File: config.mk
export PLATFORM = asap7
export DESIGN_NAME = conv_addr_gen
export DESIGN_NICKNAME = d
export VERILOG_FILES = /design/src/rtl/conv_addr_gen.sv
export SDC_FILE = /design/constraint.sdc
export NUM_CORES = 1
export LEC_CHECK = 0
export ABC_AREA = 1
export BUFFER_PORTS_ARGS = -buffer_cell BUFx2_ASAP7_75t_R
export CAP_MARGIN = 20
export CORE_MARGIN = 1.5
export CORE_UTILIZATION = 65
export CORNER = BC
export DETAILED_ROUTE_END_ITERATION = 10
export PLACE_DENSITY = 0.86
export RECOVER_POWER = 100
export SYNTH_ARGS = -nofsm -noshare
export SYNTH_HDL_FRONTEND = slang
export SYNTH_SLANG_ARGS = --single-unit
export TNS_END_PERCENT = 50
File: constraint.sdc
# times in ps, capacitances in fF
create_clock -name clk -period 1450 [get_ports clk]
set_clock_uncertainty 10 [all_clocks]
set_input_delay 290 -clock clk [delete_from_list [all_inputs] [get_ports clk]]
set_output_delay 290 -clock clk [all_outputs]
set_load 1 [all_outputs]
File: src/rtl/conv_addr_gen.sv
// conv_addr_gen: incremental ifmap/weight/output address generator with a valid/ready beat stream
module conv_addr_gen #(
  parameter int NUM_PE    = 4,
  parameter int ADDR_W    = 20,
  parameter int WT_ADDR_W = 16,
  parameter int DIM_W     = 8
) (
  input  logic                       clk,
  input  logic                       rst_n,
  input  logic                       start,
  input  logic                       abort,
  input  logic [DIM_W-1:0]           cfg_k,
  input  logic [DIM_W-1:0]           cfg_cha,
  input  logic [DIM_W-1:0]           cfg_row,
  input  logic [DIM_W-1:0]           cfg_col,
  input  logic [DIM_W-1:0]           cfg_wrow,
  input  logic [DIM_W-1:0]           cfg_wcol,
  input  logic [DIM_W-1:0]           cfg_orow,
  input  logic [DIM_W-1:0]           cfg_stride,
  input  logic [ADDR_W-1:0]          cfg_sample_area,
  output logic                       out_valid,
  input  logic                       out_ready,
  output logic [NUM_PE*ADDR_W-1:0]   addr_in,
  output logic [WT_ADDR_W-1:0]       addr_wt,
  output logic [WT_ADDR_W-1:0]       addr_out,
  output logic                       acc_first,
  output logic                       acc_last,
  output logic                       busy,
  output logic                       done
);
  typedef enum logic [1:0] {IDLE, RUN, DONE} state_t;
  localparam logic [DIM_W-1:0] ONE = DIM_W'(1);
  state_t                      state_q;
  logic [DIM_W-1:0]            k_q, c_q, r_q, kcnt_q, cha_q, orow_q;
  logic [DIM_W-1:0]            k_d, c_d, r_d;
  logic [ADDR_W-1:0]           row_step_q, ch_step_q, row_off_q, ch_off_q;
  logic [ADDR_W-1:0]           row_d, ch_d, acc;
  logic [WT_ADDR_W-1:0]        wt_step_q, wt_q, kbase_q, out_q;
  logic [WT_ADDR_W-1:0]        wt_d, kbase_d;
  logic [NUM_PE*ADDR_W-1:0]    lane_q, lane_d, ain_q, ain_d;
  logic                        valid_q, first_q, last_q, busy_q, done_q;
  logic                        r_last, c_last, fin;
  assign r_last    = r_q == orow_q - ONE;
  assign c_last    = c_q == cha_q - ONE;
  assign fin       = r_last && c_last && (k_q == kcnt_q - ONE);
  assign out_valid = valid_q;
  assign addr_in   = ain_q;
  assign addr_wt   = wt_q;
  assign addr_out  = out_q;
  assign acc_first = first_q;
  assign acc_last  = last_q;
  assign busy      = busy_q;
  assign done      = done_q;
  // lane base offsets p*sample_area built as a chain of additions from the live config
  always_comb begin
    acc    = '0;
    lane_d = '0;
    for (int p = 0; p < NUM_PE; p++) begin
      lane_d[p*ADDR_W +: ADDR_W] = acc;
      acc = acc + cfg_sample_area;
    end
  end
  // next loop position and its addresses; row innermost, then channel, then kernel
  always_comb begin
    r_d     = r_last ? '0 : r_q + ONE;
    row_d   = r_last ? '0 : row_off_q + row_step_q;
    c_d     = r_last ? (c_last ? '0 : c_q + ONE) : c_q;
    ch_d    = r_last ? (c_last ? '0 : ch_off_q + ch_step_q) : ch_off_q;
    k_d     = (r_last && c_last) ? k_q + ONE : k_q;
    wt_d    = r_last ? wt_q + wt_step_q : wt_q;
    kbase_d = (r_last && c_last) ? kbase_q + WT_ADDR_W'(orow_q) : kbase_q;
    ain_d   = '0;
    for (int p = 0; p < NUM_PE; p++)
      ain_d[p*ADDR_W +: ADDR_W] = lane_q[p*ADDR_W +: ADDR_W] + ch_d + row_d;
  end
  // control FSM with registered beat outputs; counters advance only on a handshake
  always_ff @(posedge clk or negedge rst_n) begin
    if (!rst_n) begin
      state_q    <= IDLE;
      k_q        <= '0;
      c_q        <= '0;
      r_q        <= '0;
      kcnt_q     <= '0;
      cha_q      <= '0;
      orow_q     <= '0;
      row_step_q <= '0;
      ch_step_q  <= '0;
      wt_step_q  <= '0;
      row_off_q  <= '0;
      ch_off_q   <= '0;
      kbase_q    <= '0;
      lane_q     <= '0;
      ain_q      <= '0;
      wt_q       <= '0;
      out_q      <= '0;
      first_q    <= 1'b0;
      last_q     <= 1'b0;
      valid_q    <= 1'b0;
      busy_q     <= 1'b0;
      done_q     <= 1'b0;
    end else begin
      case (state_q)
        IDLE: if (start && !abort) begin
          kcnt_q     <= cfg_k;
          cha_q      <= cfg_cha;
          orow_q     <= cfg_orow;
          row_step_q <= ADDR_W'(cfg_stride) * ADDR_W'(cfg_col);
          ch_step_q  <= ADDR_W'(cfg_row) * ADDR_W'(cfg_col);
          wt_step_q  <= WT_ADDR_W'(cfg_wrow) * WT_ADDR_W'(cfg_wcol);
          lane_q     <= lane_d;
          ain_q      <= lane_d;
          k_q        <= '0;
          c_q        <= '0;
          r_q        <= '0;
          row_off_q  <= '0;
          ch_off_q   <= '0;
          kbase_q    <= '0;
          wt_q       <= '0;
          out_q      <= '0;
          first_q    <= 1'b1;
          last_q     <= cfg_cha == ONE;
          busy_q     <= 1'b1;
          if (cfg_k != '0 && cfg_cha != '0 && cfg_orow != '0) begin
            state_q <= RUN;
            valid_q <= 1'b1;
          end else begin
            state_q <= DONE;
            done_q  <= 1'b1;
          end
        end
        RUN: if (abort) begin
          state_q <= IDLE;
          valid_q <= 1'b0;
          busy_q  <= 1'b0;
        end else if (valid_q && out_ready) begin
          if (fin) begin
            state_q <= DONE;
            valid_q <= 1'b0;
            done_q  <= 1'b1;
          end else begin
            k_q       <= k_d;
            c_q       <= c_d;
            r_q       <= r_d;
            row_off_q <= row_d;
            ch_off_q  <= ch_d;
            kbase_q   <= kbase_d;
            wt_q      <= wt_d;
            ain_q     <= ain_d;
            out_q     <= kbase_d + WT_ADDR_W'(r_d);
            first_q   <= c_d == '0;
            last_q    <= c_d == cha_q - ONE;
          end
        end
        default: begin
          state_q <= IDLE;
          valid_q <= 1'b0;
          busy_q  <= 1'b0;
          done_q  <= 1'b0;
        end
      endcase
    end
  end
endmodule

== Word level (Yosys, flattened, before mapping) ==
Cells that the tools add are included.

* Bits in registers: 331
* Bits of input ports: 89
* Output and inout bits: 117
* Word-level logic and storage cells: 163

* Add/subtract/negate cells: 20
* $mul: 3
* Equality and inequality tests: 18
* Muxes and demuxes: 79
* Reductions and logical operators: 21

{| class="wikitable"
|+ Operators by type and width
! cell !! number
|-
| $mux W80 || 4
|-
| $mux W20 || 10
|-
| $mux W16 || 12
|-
| $add A20 B20 Y20 || 9
|-
| $pmux W80 S2 || 1
|-
| $mux W8 || 14
|-
| $pmux W16 S2 || 3
|-
| $pmux W20 S2 || 2
|-
| $mul A8 B8 Y16 || 3
|-
| $pmux W8 S2 || 3
|-
| $add A20 B16 Y20 || 2
|-
| $add A16 B8 Y16 || 2
|-
| $eq A8 B8 Y1 || 4
|-
| $add A8 B1 Y8 const B || 3
|-
| $reduce_bool A8 Y1 || 3
|-
| $sub A8 B1 Y8 const B || 3
|-
| $ne A2 B2 Y1 const B || 10
|-
| $mux W1 || 19
|-
| $add A16 B16 Y16 || 1
|-
| $reduce_and A6 Y1 || 2
|-
| $mux W2 || 5
|-
| $pmux W1 S2 || 5
|-
| $reduce_and A5 Y1 || 2
|-
| $eq A8 B1 Y1 const B || 1
|-
| other kinds (11) || 18
|}

== Depth between registers and ports, before layout ==
Gate-level depths: netlist of the first run.

* Depth in word-level cells: 10
* Depth in mapped cells: 30
* Mapped depth without buffers: 30

== Least setup slack after synthesis of the first run ==
Ideal clock, no wire load.

* Path kind: in2reg
* From: input cfg_col[2]
* To: register row_step_q[13]
* Arrival time: 732.6 ps
* Required time: 1425.2 ps
* Setup slack: 692.7 ps
* Stages on the path: 23
* Buffers on the path: 2
* Cells stage by stage: BUFx2 -> BUFx2 -> AND2x2 -> FAx1 -> XOR2x2 -> FAx1 -> INVx1 -> FAx1 -> INVx1 -> FAx1 -> INVx1 -> FAx1 -> INVx1 -> FAx1 -> INVx1 -> FAx1 -> INVx1 -> AO21x1 -> MAJx2 -> AO21x1 -> OA21x2 -> XOR2x2 -> AO21x1

* Longest elaborated chain between the ends: 1

{| class="wikitable"
|+ Ends and longest elaborated chain
! element !! line !! text
|-
| start, declared || 15 || <nowiki>input logic [DIM_W-1:0] cfg_col,</nowiki>
|-
| $mul A8 B8 Y16 || 107 || <nowiki>row_step_q <= ADDR_W'(cfg_stride) * ADDR_W'(cfg_col);</nowiki>
|-
| end signal, assigned || 107 ||
|-
| end, declared || 36 || <nowiki>logic [ADDR_W-1:0] row_step_q, ch_step_q, row_off_q, ch_off_q;</nowiki>
|}

Every way passes these cells.
A chain may end at the register's enable or synchronous reset.

== Worst setup path after layout of the first run ==
* From: register orow_q[0]
* To: register ain_q[39] (netlist: addr_in[39])

* Longest elaborated chain between the ends: 9
* Elaborated cells between the ends (all ways): 14

{| class="wikitable"
|+ Ends and longest elaborated chain
! element !! line !! text
|-
| start, declared || 34 || <nowiki>logic [DIM_W-1:0] k_q, c_q, r_q, kcnt_q, cha_q, orow_q;</nowiki>
|-
| start signal, assigned || 106 || <nowiki>orow_q <= cfg_orow;</nowiki>
|-
| $sub A8 B1 Y8 * || 43 || <nowiki>assign r_last = r_q == orow_q - ONE;</nowiki>
|-
| $eq A8 B8 Y1 * || 43 ||
|-
| $mux W20 || 68 || <nowiki>ch_d = r_last ? (c_last ? '0 : ch_off_q + ch_step_q) : ch_off_q;</nowiki>
|-
| $add A20 B20 Y20 (2 in series) || 74 || <nowiki>ain_d[p*ADDR_W +: ADDR_W] = lane_q[p*ADDR_W +: ADDR_W] + ch_d + row_d;</nowiki>
|-
| $mux W80 || 136 || <nowiki>if (fin) begin</nowiki>
|-
| $mux W80 || 135 || <nowiki>end else if (valid_q && out_ready) begin</nowiki>
|-
| $mux W80 || 131 || <nowiki>RUN: if (abort) begin</nowiki>
|-
| $pmux W80 S2 || 102 || <nowiki>case (state_q)</nowiki>
|-
| end signal, assigned || 111 || <nowiki>ain_q <= lane_d;</nowiki>
|-
| end signal, assigned || 148 || <nowiki>ain_q <= ain_d;</nowiki>
|-
| end, declared || 40 || <nowiki>logic [NUM_PE*ADDR_W-1:0] lane_q, lane_d, ain_q, ain_d;</nowiki>
|}

Every way passes the cells marked *; elsewhere a longest branch is shown, timed or not. The select of a mux whose other input is x is not followed.

==> summary.txt, run 1 <==
Clock Path Buffers -> 3
Cell Area, Synth -> 446 sq um
htree depth -> 1
Skew-Pair Late Insertion Delay -> 73 ps
routed via count -> 31600
Syn Area/Cell -> 0.122 sq um
HP Class -> reg2reg
Seq pwr share -> 0.159
Reg2Reg Depth -> 23
Sw Share -> 0.491
All-Layer GR Usage -> 0.128
die width -> 29.2 microns
Worst-Margin Slew -> 404 ps
clock sinks -> 308
failing checks -> capacitance limit, slew limit
TritonRoute pass-1 iters -> 4
hold path depth -> 1
fill count -> 3626
post-route setup TNS -> 0 ps
share of cells above drive strength 1 -> 0.248
CTS tree -> done
post-route ant nets -> 0
clock share of power -> 0.076
Post-Route WL -> 9210 microns
RSZ-0062 raised after global routing -> false
largest net degree at the start of global routing -> 116
Num CTS Buffers -> 19
Final min period -> 784 ps
WL M2 -> 3010 microns
CP arrival -> 826 ps
status -> complete, but fails checks
Yosys Warn Count -> 1
CP Class -> reg2reg
drt via density -> 7.31
final hold viol count -> 0
VDD IR-drop max -> 4.14 mV
# Post-CTS Setup Buffers -> 0
post_cts resized -> 0
Iter 0 DRT Violations -> 728
PwrDens -> 6990 nW/um^2
Initial Util -> 0.658
Max Cap Violations -> 2
most frequent cells in the layout -> INVx1, NOR2x1, AO21x1
critical path required time -> 1492 ps
reg2reg setup slack -> 666 ps
crit-path cells -> NAND2x1 > NOR2x1 > INVx1 > NAND2x1 > XOR2x2 > NOR2x1 > NAND3x1 > NOR2x1 > NAND2x1 > INVx1 > AOI21x1 > FAx1 > XOR2x2 > AND2x2 > AND2x2 > AO221x1 > AO21x1 > INVx1 > OA21x2 > XOR2x2 > XOR2x2 > NOR2x1 > OAI22x1
period utilisation layout -> 0.540
Final Max Tran Viols -> 208
relative slew slack -> -0.264
Seq/Total Area, Yosys -> 0.262
Mapped Cells -> 3658
root buffer cell -> BUFx8
Detailed Place HPWL -> 7300 microns
slowest cell delay on critical path -> 87 ps
Unique masters post-synth -> 42
reg2reg start -> orow_q[0]
CP Launch Type -> flip-flop
hold_sp -> done
buffers added on ports -> 205
first-pass GRT wire length -> 14600 microns
commonest non-fill, non-tap cell in the layout -> INVx1
CP Buf/Inv Count -> 3
number of synthesized register bits -> 308
nets -> 4358
setup violation total in the final timing report -> 0
Core Box Area -> 677 sq um
P_sw -> 1.65 mW
register clock-pin slew on the reported worst setup and hold paths -> 14 ps
Die H -> 29.2 microns
cts hold-fix bufs -> 0
Top delay family on crit path -> simple AND/OR/NAND/NOR gates
M3 WL post-DR -> 4790 microns
Hold EP -> done
Slowest cell on crit path -> NAND2x1
WP depth -> 23
post-route DRC violation count -> 0
fraction of power consumed by combinational cells -> 0.764
routed len/inst -> 2.13 microns
area delta synth->final -> 7.67%
vias in the first global route -> 28800
die area -> 852 sq um
gpl congestion -> 0.613
CP Capture Type -> flip-flop
worst flop-to-flop path endpoint -> addr_in[39]
cell internal pwr -> 1.71 mW
row cnt -> 96
# IOs -> 206
M4 routed WL -> 1200 microns
Fmax -> 1280 MHz
grt ovf -> 0
Antenna diodes -> 0
CP max FO -> 21
Final Util -> 0.709
Leak Pwr -> 284 nW
## registers in the layout, summed over array words and instances, names as in the netlist
register,flops
orow_q,8
lane_q,39
busy,1
addr_in,78
row_step_q,16
ch_step_q,16
cha_q,8
c_q,8
out_valid,1
row_off_q,20
kcnt_q,8
ch_off_q,20
r_q,8
addr_out,16
done,1
acc_last,1
wt_step_q,16
kbase_q,16
state_q,2
addr_wt,16
acc_first,1
k_q,8
## power groups by stage
stage          registers, mW  logic [mW]  clock network, mW
2_1_floorplan          0.523        2.28                  0
3_3_place_gp           0.539        2.51                  0
3_5_place_dp           0.541        2.54                  0
4_1_cts                0.535        2.54              0.257
5_1_grt                0.541        2.66              0.267
6_report               0.535        2.56              0.257
## routing by layer
metal / part of all wire / up-vias / global-route usage
M1: - / 11700 / -
M2: 0.33 / 17600 / 0.300
M3: 0.52 / 2195 / 0.277
M4: 0.13 / 176 / 0.0231
M5: 0.022 / 0 / 0.0192
M6: 0 / 0 / 0
M7: 0 / - / 0
## worst reg2reg max path: cells and delay by family, from the launching register on
kind | cells | stage delay, ps
buf+inv | 3 | 81
xor+xnor | 4 | 112
flops | 1 | 50
fa+ha+maj | 1 | 67
simple gates | 10 | 324
compound gates | 5 | 124
## through the flow
stage	hold WS [ps]	instance area (sq um)	power [mW]	worst slack [ps]	cells
after floorplan	27.9	459	2.80	693	3965
after global placement	28.8	473	3.05	676	4295
after detailed placement	29.1	473	3.08	672	4295
after CTS	29.7	481	3.33	740	4326
after global routing	29.9	480	3.47	641	4327
final	29.7	480	3.36	666	4327
## worst max path at each step
stage | from | end | slack (ps)
after floorplan | cfg_col[2] | row_step_q[13] | 693
after global placement | cfg_col[3] | row_step_q[13] | 676
after global routing | orow_q[0] | addr_in[39] | 641
after detailed placement | cfg_col[3] | row_step_q[13] | 672
after CTS | orow_q[1] | addr_in[39] | 740
final | orow_q[0] | addr_in[39] | 666
## logic make-up (layout without fill, tap and decap cells)
group / count (synthesis) / count (layout) / synth area share
simple gates: 1160 / 1160 / 0.238
compound gates: 866 / 866 / 0.211
buf+inv: 819 / 940 / 0.0895
flops: 308 / 308 / 0.262
xor+xnor: 293 / 293 / 0.105
fa+ha+maj: 211 / 211 / 0.0937
other cells: 1 / 308 / 0.0000981
## final cells by class
cell class | count | area [sq um] | area share
Timing Repair Buffer | 218 | 15.9 | 0.0332
Inverter | 691 | 30.4 | 0.0632
Tap cell | 241 | 7.03 | 0.0146
Clock inverter | 4 | 0.379 | 0.000790
Tie cell | 308 | 13.5 | 0.0281
Multi-Input combinational cell | 2530 | 289 | 0.602
Sequential cell | 308 | 117 | 0.243
Clock buffer | 27 | 7.07 | 0.0147
## Yosys cell counts (all sizes together)
cell type	number	area [sq um]
AND3	109	9.54
AND2	297	26.0
OAI22	46	6.71
OR3	8	0.700
OR2	28	2.45
DFFASRHQN	308	117
NAND2	268	24.0
AND4	11	1.12
AO21	328	28.7
NOR3	8	1.28
OA22	24	3.50
XOR2	229	36.8
OR4	6	0.612
OA211	5	0.583
AOI22	11	1.60
NAND3	31	5.10
OA21	76	7.76
AOI221	3	0.612
TIEHI	1	0.0437
MAJ	18	2.36
BUF	128	9.49
XNOR2	64	10.3
OR5	6	0.700
AND5	6	0.700
FA	193	39.4
OAI21	124	14.5
AO221	15	2.19
AOI21	142	16.6
NOR2	382	34.0
INV	691	30.4
AO22	56	7.35
AO32	36	4.20
Note: power is estimated with default switching activity, not from simulation.
==> run 2: changes to the inputs <==
CORE_UTILIZATION = 57   (was 65)
PLACE_DENSITY = 0.8   (was 0.86)
clock period = 670 ps   (was 1450 ps; I/O delays follow)
==> summary.txt, run 2 (synthesis gave the netlist of run 1 again) <==
die area -> 959 sq um (was 852 sq um)
P_sw -> 3.61 mW (was 1.65 mW)
CP max FO -> 7 (was 21)
routed len/inst -> 2.25 microns (was 2.13 microns)
Top delay family on crit path -> simple AND/OR/NAND/NOR gates (unchanged)
root buffer cell -> BUFx8 (unchanged)
# IOs -> 206 (unchanged)
# Post-CTS Setup Buffers -> 0 (unchanged)
CP Buf/Inv Count -> 2 (was 3)
die width -> 31.0 microns (was 29.2 microns)
Initial Util -> 0.574 (was 0.658)
Core Box Area -> 776 sq um (was 677 sq um)
first-pass GRT wire length -> 15300 microns (was 14600 microns)
WP depth -> 23 (unchanged)
TritonRoute pass-1 iters -> 4 (unchanged)
Max Cap Violations -> 2 (unchanged)
commonest non-fill, non-tap cell in the layout -> INVx1 (unchanged)
crit-path cells -> NAND2x1 > XOR2x2 > XOR2x2 > NAND2x1 > NOR2x2 > NAND3x2 > AND4x1 > AO21x1 > FAx1 > FAx1 > INVx1 > NOR2x1 > OA21x2 > AO21x1 > AO21x1 > AND3x1 > AO21x1 > INVx1 > OA21x2 > XOR2x2 > XOR2x2 > NOR2x1 > OAI22x1 (was NAND2x1 > NOR2x1 > INVx1 > NAND2x1 > XOR2x2 > NOR2x1 > NAND3x1 > NOR2x1 > NAND2x1 > INVx1 > AOI21x1 > FAx1 > XOR2x2 > AND2x2 > AND2x2 > AO221x1 > AO21x1 > INVx1 > OA21x2 > XOR2x2 > XOR2x2 > NOR2x1 > OAI22x1)
Worst-Margin Slew -> 436 ps (was 404 ps)
CP Class -> reg2reg (unchanged)
Clock Path Buffers -> 3 (unchanged)
HP Class -> reg2reg (unchanged)
Reg2Reg Depth -> 23 (unchanged)
status -> complete, but fails checks (unchanged)
Slowest cell on crit path -> FAx1 (was NAND2x1)
setup violation total in the final timing report -> 0 (unchanged)
All-Layer GR Usage -> 0.121 (was 0.128)
critical path required time -> 712 ps (was 1492 ps)
Seq pwr share -> 0.159 (about the same)
Final Max Tran Viols -> 231 (was 208)
nets -> 4373 (was 4358)
Fmax -> 1560 MHz (was 1280 MHz)
fin area -> 482 sq um (was 480 sq um)
clock share of power -> 0.074 (was 0.076)
routed via count -> 31900 (was 31600)
post_cts resized -> 0 (unchanged)
cell internal pwr -> 3.69 mW (was 1.71 mW)
Leak Pwr -> 286 nW (was 284 nW)
slowest cell delay on critical path -> 73 ps (was 87 ps)
CTS tree -> done (unchanged)
htree depth -> 1 (unchanged)
hold path depth -> 1 (unchanged)
largest net degree at the start of global routing -> 98 (was 116)
final hold viol count -> 0 (unchanged)
drt via density -> 7.31 (about the same)
Final Util -> 0.620 (was 0.709)
buffers added on ports -> 205 (unchanged)
Final min period -> 643 ps (was 784 ps)
clock sinks -> 308 (unchanged)
RSZ-0062 raised after global routing -> false (unchanged)
Placed Cells -> 4329 (was 4295)
vias in the first global route -> 28800 (about the same)
PwrDens -> 15100 nW/um^2 (was 6990 nW/um^2)
post-route DRC violation count -> 0 (unchanged)
CP Capture Type -> flip-flop (unchanged)
CP Launch Type -> flip-flop (unchanged)
Die H -> 31.0 microns (was 29.2 microns)
area delta synth->final -> 8.04% (was 7.67%)
share of cells above drive strength 1 -> 0.251 (was 0.248)
Skew-Pair Late Insertion Delay -> 73 ps (about the same)
Iter 0 DRT Violations -> 705 (was 728)
most frequent cells in the layout -> INVx1, NOR2x1, AO21x1 (unchanged)
Sw Share -> 0.495 (was 0.491)
fill count -> 4189 (was 3626)
post-route ant nets -> 0 (unchanged)
post-route setup TNS -> 0 ps (unchanged)
Num CTS Buffers -> 18 (was 19)
relative slew slack -> -0.362 (was -0.264)
VDD IR-drop max -> 8.08 mV (was 4.14 mV)
Detailed Place HPWL -> 7820 microns (was 7300 microns)
fraction of power consumed by combinational cells -> 0.767 (was 0.764)
DP Area -> 475 sq um (was 473 sq um)
gpl congestion -> 0.624 (was 0.613)
Antenna diodes -> 0 (unchanged)
period utilisation layout -> 0.959 (was 0.540)
register clock-pin slew on the reported worst setup and hold paths -> 14 ps (about the same)
Post-Layout Cell Count -> 4361 (was 4327)
cts hold-fix bufs -> 0 (unchanged)
grt ovf -> 0 (unchanged)
max FFs per register -> 78 (unchanged)
row cnt -> 103 (was 96)
CP arrival -> 685 ps (was 826 ps)
Post-Route WL -> 9790 microns (was 9210 microns)
failing checks -> capacitance limit, slew limit (unchanged)
[run 2: cell count changes in the layout (fill, tap and decap cells not counted), moves of 2 or more]
cell    before  now
BUFx2      216  223
BUFx3        3   12
BUFx6f       0    2
BUFx8        8    5
INVx3        2    6
[run 2: worst reg2reg max path: cells and delay by family (launching register included)]
| kind | cells | stage delay, ps |
|---|---|---|
| buffers and inverters | 2 | 27 |
| XOR/XNOR | 4 | 103 |
| flip-flops | 1 | 60 |
| adder cells (fa/ha/maj) | 2 | 106 |
| AND/OR/NAND/NOR | 8 | 180 |
| AO/OA/AOI/OAI | 7 | 140 |
[run 2: layer usage]
metal / vias up / wire length (microns) / global-route usage
M3: 2143 / 5030 / 0.260
M4: 166 / 1230 / 0.0267
M2: 17900 / 3350 / 0.288
M5: 2 / 164 / 0.0138
M7: - / 0 / 0
M1: 11700 / - / -
M6: 0 / 12 / 0
[run 2: power by group through the flow]
stage / registers [mW] / logic (mW) / clock network (mW)
after floorplan: 1.13 / 4.94 / 0
after global placement: 1.17 / 5.49 / 0
after detailed placement: 1.17 / 5.54 / 0
after CTS: 1.16 / 5.56 / 0.541
after global routing: 1.17 / 5.81 / 0.564
final: 1.16 / 5.60 / 0.542
[run 2: cell type report]
type                    instances  area (sq um)  share of cell area
multi-input cells            2530           289               0.600
inverters                     691          30.4              0.0632
flip-flops and latches        308           117               0.242
well taps                     258          7.52              0.0156
clock inverters                 6         0.437            0.000908
clock buffers                  26          6.69              0.0139
repair buffers                234          17.4              0.0361
tie cells                     308          13.5              0.0280
[run 2: final timing paths]
kind	endpoint	slack, ps	from
hold / removal	wt_step_q[12]	30	wt_step_q[12]
max in group asynchronous	wt_step_q[7]	291	rst_n
setup reg to reg	addr_in[39]	27	cha_q[0]
setup / recovery	addr_in[39]	27	cha_q[0]
min in group asynchronous	out_valid	104	rst_n
hold reg to reg	wt_step_q[12]	30	wt_step_q[12]
[run 2: through the flow]
stage                     hold WS [ps]  setup slack [ps]  power, mW
after detailed placement          29.0              43.1       6.71
after global routing              30.4              11.9       7.55
final                             29.5              27.1       7.30
after global placement            28.9              50.5       6.66
after floorplan                   27.9              39.1       6.07
after CTS                         29.5              37.7       7.26
==> run 3: changes to the inputs <==
RECOVER_POWER = 50   (was 100)
==> summary.txt, run 3 (synthesis gave the netlist of run 1 again) <==
status -> complete, but fails checks (unchanged)
failing checks -> capacitance limit, slew limit (unchanged)
Die H -> 31.0 microns (unchanged)
register clock-pin slew on the reported worst setup and hold paths -> 14 ps (about the same)
total power -> 7.30 mW (about the same)
Detailed Place HPWL -> 7820 microns (unchanged)
CTS tree -> done (unchanged)
Clock Path Buffers -> 3 (unchanged)
max FFs per register -> 78 (unchanged)
CP max FO -> 7 (unchanged)
Post-Route WL -> 9800 microns (was 9790 microns)
# IOs -> 206 (unchanged)
die width -> 31.0 microns (unchanged)
Leak Pwr -> 286 nW (about the same)
post-route setup TNS -> 0 ps (unchanged)
setup violation total in the final timing report -> 0 (unchanged)
fin area -> 482 sq um (about the same)
buffers added on ports -> 205 (unchanged)
TritonRoute pass-1 iters -> 4 (unchanged)
CP Buf/Inv Count -> 2 (unchanged)
reg2reg setup slack -> 31 ps (was 27 ps)
Initial Util -> 0.574 (unchanged)
commonest non-fill, non-tap cell in the layout -> INVx1 (unchanged)
row cnt -> 103 (unchanged)
CP Launch Type -> flip-flop (unchanged)
Core Box Area -> 776 sq um (unchanged)
drt via density -> 7.35 (was 7.31)
area delta synth->final -> 8.15% (was 8.04%)
htree depth -> 1 (unchanged)
most frequent cells in the layout -> INVx1, NOR2x1, AO21x1 (unchanged)
clock sinks -> 308 (unchanged)
Max Cap Violations -> 2 (unchanged)
relative slew slack -> -0.336 (was -0.362)
Iter 0 DRT Violations -> 689 (was 705)
cts hold-fix bufs -> 0 (unchanged)
HP Class -> reg2reg (unchanged)
Final Max Tran Viols -> 221 (was 231)
M3 WL post-DR -> 5020 microns (was 5030 microns)
Worst-Margin Slew -> 428 ps (was 436 ps)
crit-path cells -> NAND2x2 > XOR2x2 > XOR2x2 > NAND2x1 > NOR2x2 > NAND3x2 > AND4x1 > AO21x1 > FAx1 > FAx1 > INVx1 > NOR2x1 > OA21x2 > AO21x1 > AO21x1 > AND3x1 > AO21x1 > INVx1 > OA21x2 > XOR2x2 > XOR2x2 > NOR2x1 > OAI22x1 (was NAND2x1 > XOR2x2 > XOR2x2 > NAND2x1 > NOR2x2 > NAND3x2 > AND4x1 > AO21x1 > FAx1 > FAx1 > INVx1 > NOR2x1 > OA21x2 > AO21x1 > AO21x1 > AND3x1 > AO21x1 > INVx1 > OA21x2 > XOR2x2 > XOR2x2 > NOR2x1 > OAI22x1)
root buffer cell -> BUFx8 (unchanged)
largest net degree at the start of global routing -> 98 (unchanged)
VDD IR-drop max -> 8.08 mV (about the same)
Top delay family on crit path -> simple AND/OR/NAND/NOR gates (unchanged)
Critical Path Source -> cha_q[0] (unchanged)
Antenna diodes -> 0 (unchanged)
post-route ant nets -> 0 (unchanged)
All-Layer GR Usage -> 0.121 (unchanged)
PnR worst setup slack -> 31.4 ps (was 27.1 ps)
post_cts resized -> 0 (unchanged)
gpl congestion -> 0.624 (unchanged)
RSZ-0062 raised after global routing -> false (unchanged)
Num CTS Buffers -> 18 (unchanged)
first-pass GRT wire length -> 15300 microns (unchanged)
slowest cell delay on critical path -> 73 ps (about the same)
nets -> 4373 (unchanged)
post-route DRC violation count -> 0 (unchanged)
period utilisation layout -> 0.953 (was 0.959)
DP Area -> 475 sq um (unchanged)
CP Class -> reg2reg (unchanged)
grt ovf -> 0 (unchanged)
Place WS -> 43.1 ps (unchanged)
reg2reg start -> cha_q[0] (unchanged)
hold_sp -> wt_step_q[12] (unchanged)
Final Util -> 0.621 (was 0.620)
routed via count -> 32100 (was 31900)
vias in the first global route -> 28800 (unchanged)
Final min period -> 639 ps (was 643 ps)
WL M2 -> 3350 microns (about the same)
final hold viol count -> 0 (unchanged)
critical path required time -> 713 ps (was 712 ps)
# Post-CTS Setup Buffers -> 0 (unchanged)
Skew-Pair Late Insertion Delay -> 72 ps (was 73 ps)
Fmax -> 1570 MHz (was 1560 MHz)
CP arrival -> 682 ps (was 685 ps)
CP Capture Type -> flip-flop (unchanged)
share of cells above drive strength 1 -> 0.252 (was 0.251)
M4 routed WL -> 1250 microns (was 1230 microns)
Slowest cell on crit path -> FAx1 (unchanged)
die area -> 959 sq um (unchanged)
PwrDens -> 15100 nW/um^2 (about the same)
routed len/inst -> 2.25 microns (about the same)
==> run 3: final timing paths <==
| check | endpoint | cells after the start |
|---|---|---|
| setup / recovery | addr_in[39] | 23 |
| min in group asynchronous | out_valid | 1 |
| setup reg to reg | addr_in[39] | 23 |
| max in group asynchronous | wt_step_q[7] | 2 |
| hold reg to reg | wt_step_q[12] | 1 |
| hold / removal | wt_step_q[12] | 1 |
==> run 3: power by group <==
part           switching [mW]  leakage [nW]  internal (mW)  total (mW)
Clock                   0.259          6.86          0.282       0.541
Sequential              0.214          33.8          0.946        1.16
Combinational            3.14           246           2.46        5.60
==> run 3: final cells by class <==
class / instances / area [sq um]
sequential: 308 / 117
inverter: 691 / 30.4
timing repair buffer: 234 / 17.6
tie: 308 / 13.5
clock inverter: 6 / 0.437
tap: 258 / 7.52
clock buffer: 26 / 6.69
multi-input combinational: 2530 / 289
fill: 4183 / 294
==> run 3: layer usage <==
| layer | vias to the layer above | part of all wire | GRT usage |
|---|---|---|---|
| M7 | - | 0 | 0 |
| M6 | 0 | 0.0012 | 0 |
| M5 | 2 | 0.017 | 0.0138 |
| M4 | 178 | 0.13 | 0.0267 |
| M3 | 2230 | 0.51 | 0.260 |
| M2 | 18000 | 0.34 | 0.288 |
| M1 | 11700 | - | - |
==> run 3: per-stage QoR <==
step                      cells  hold slack, ps
after detailed placement   4329            29.0
after global placement     4329            28.9
after floorplan            3965            27.9
after CTS                  4361            29.5
final                      4361            29.5
after global routing       4361            30.4
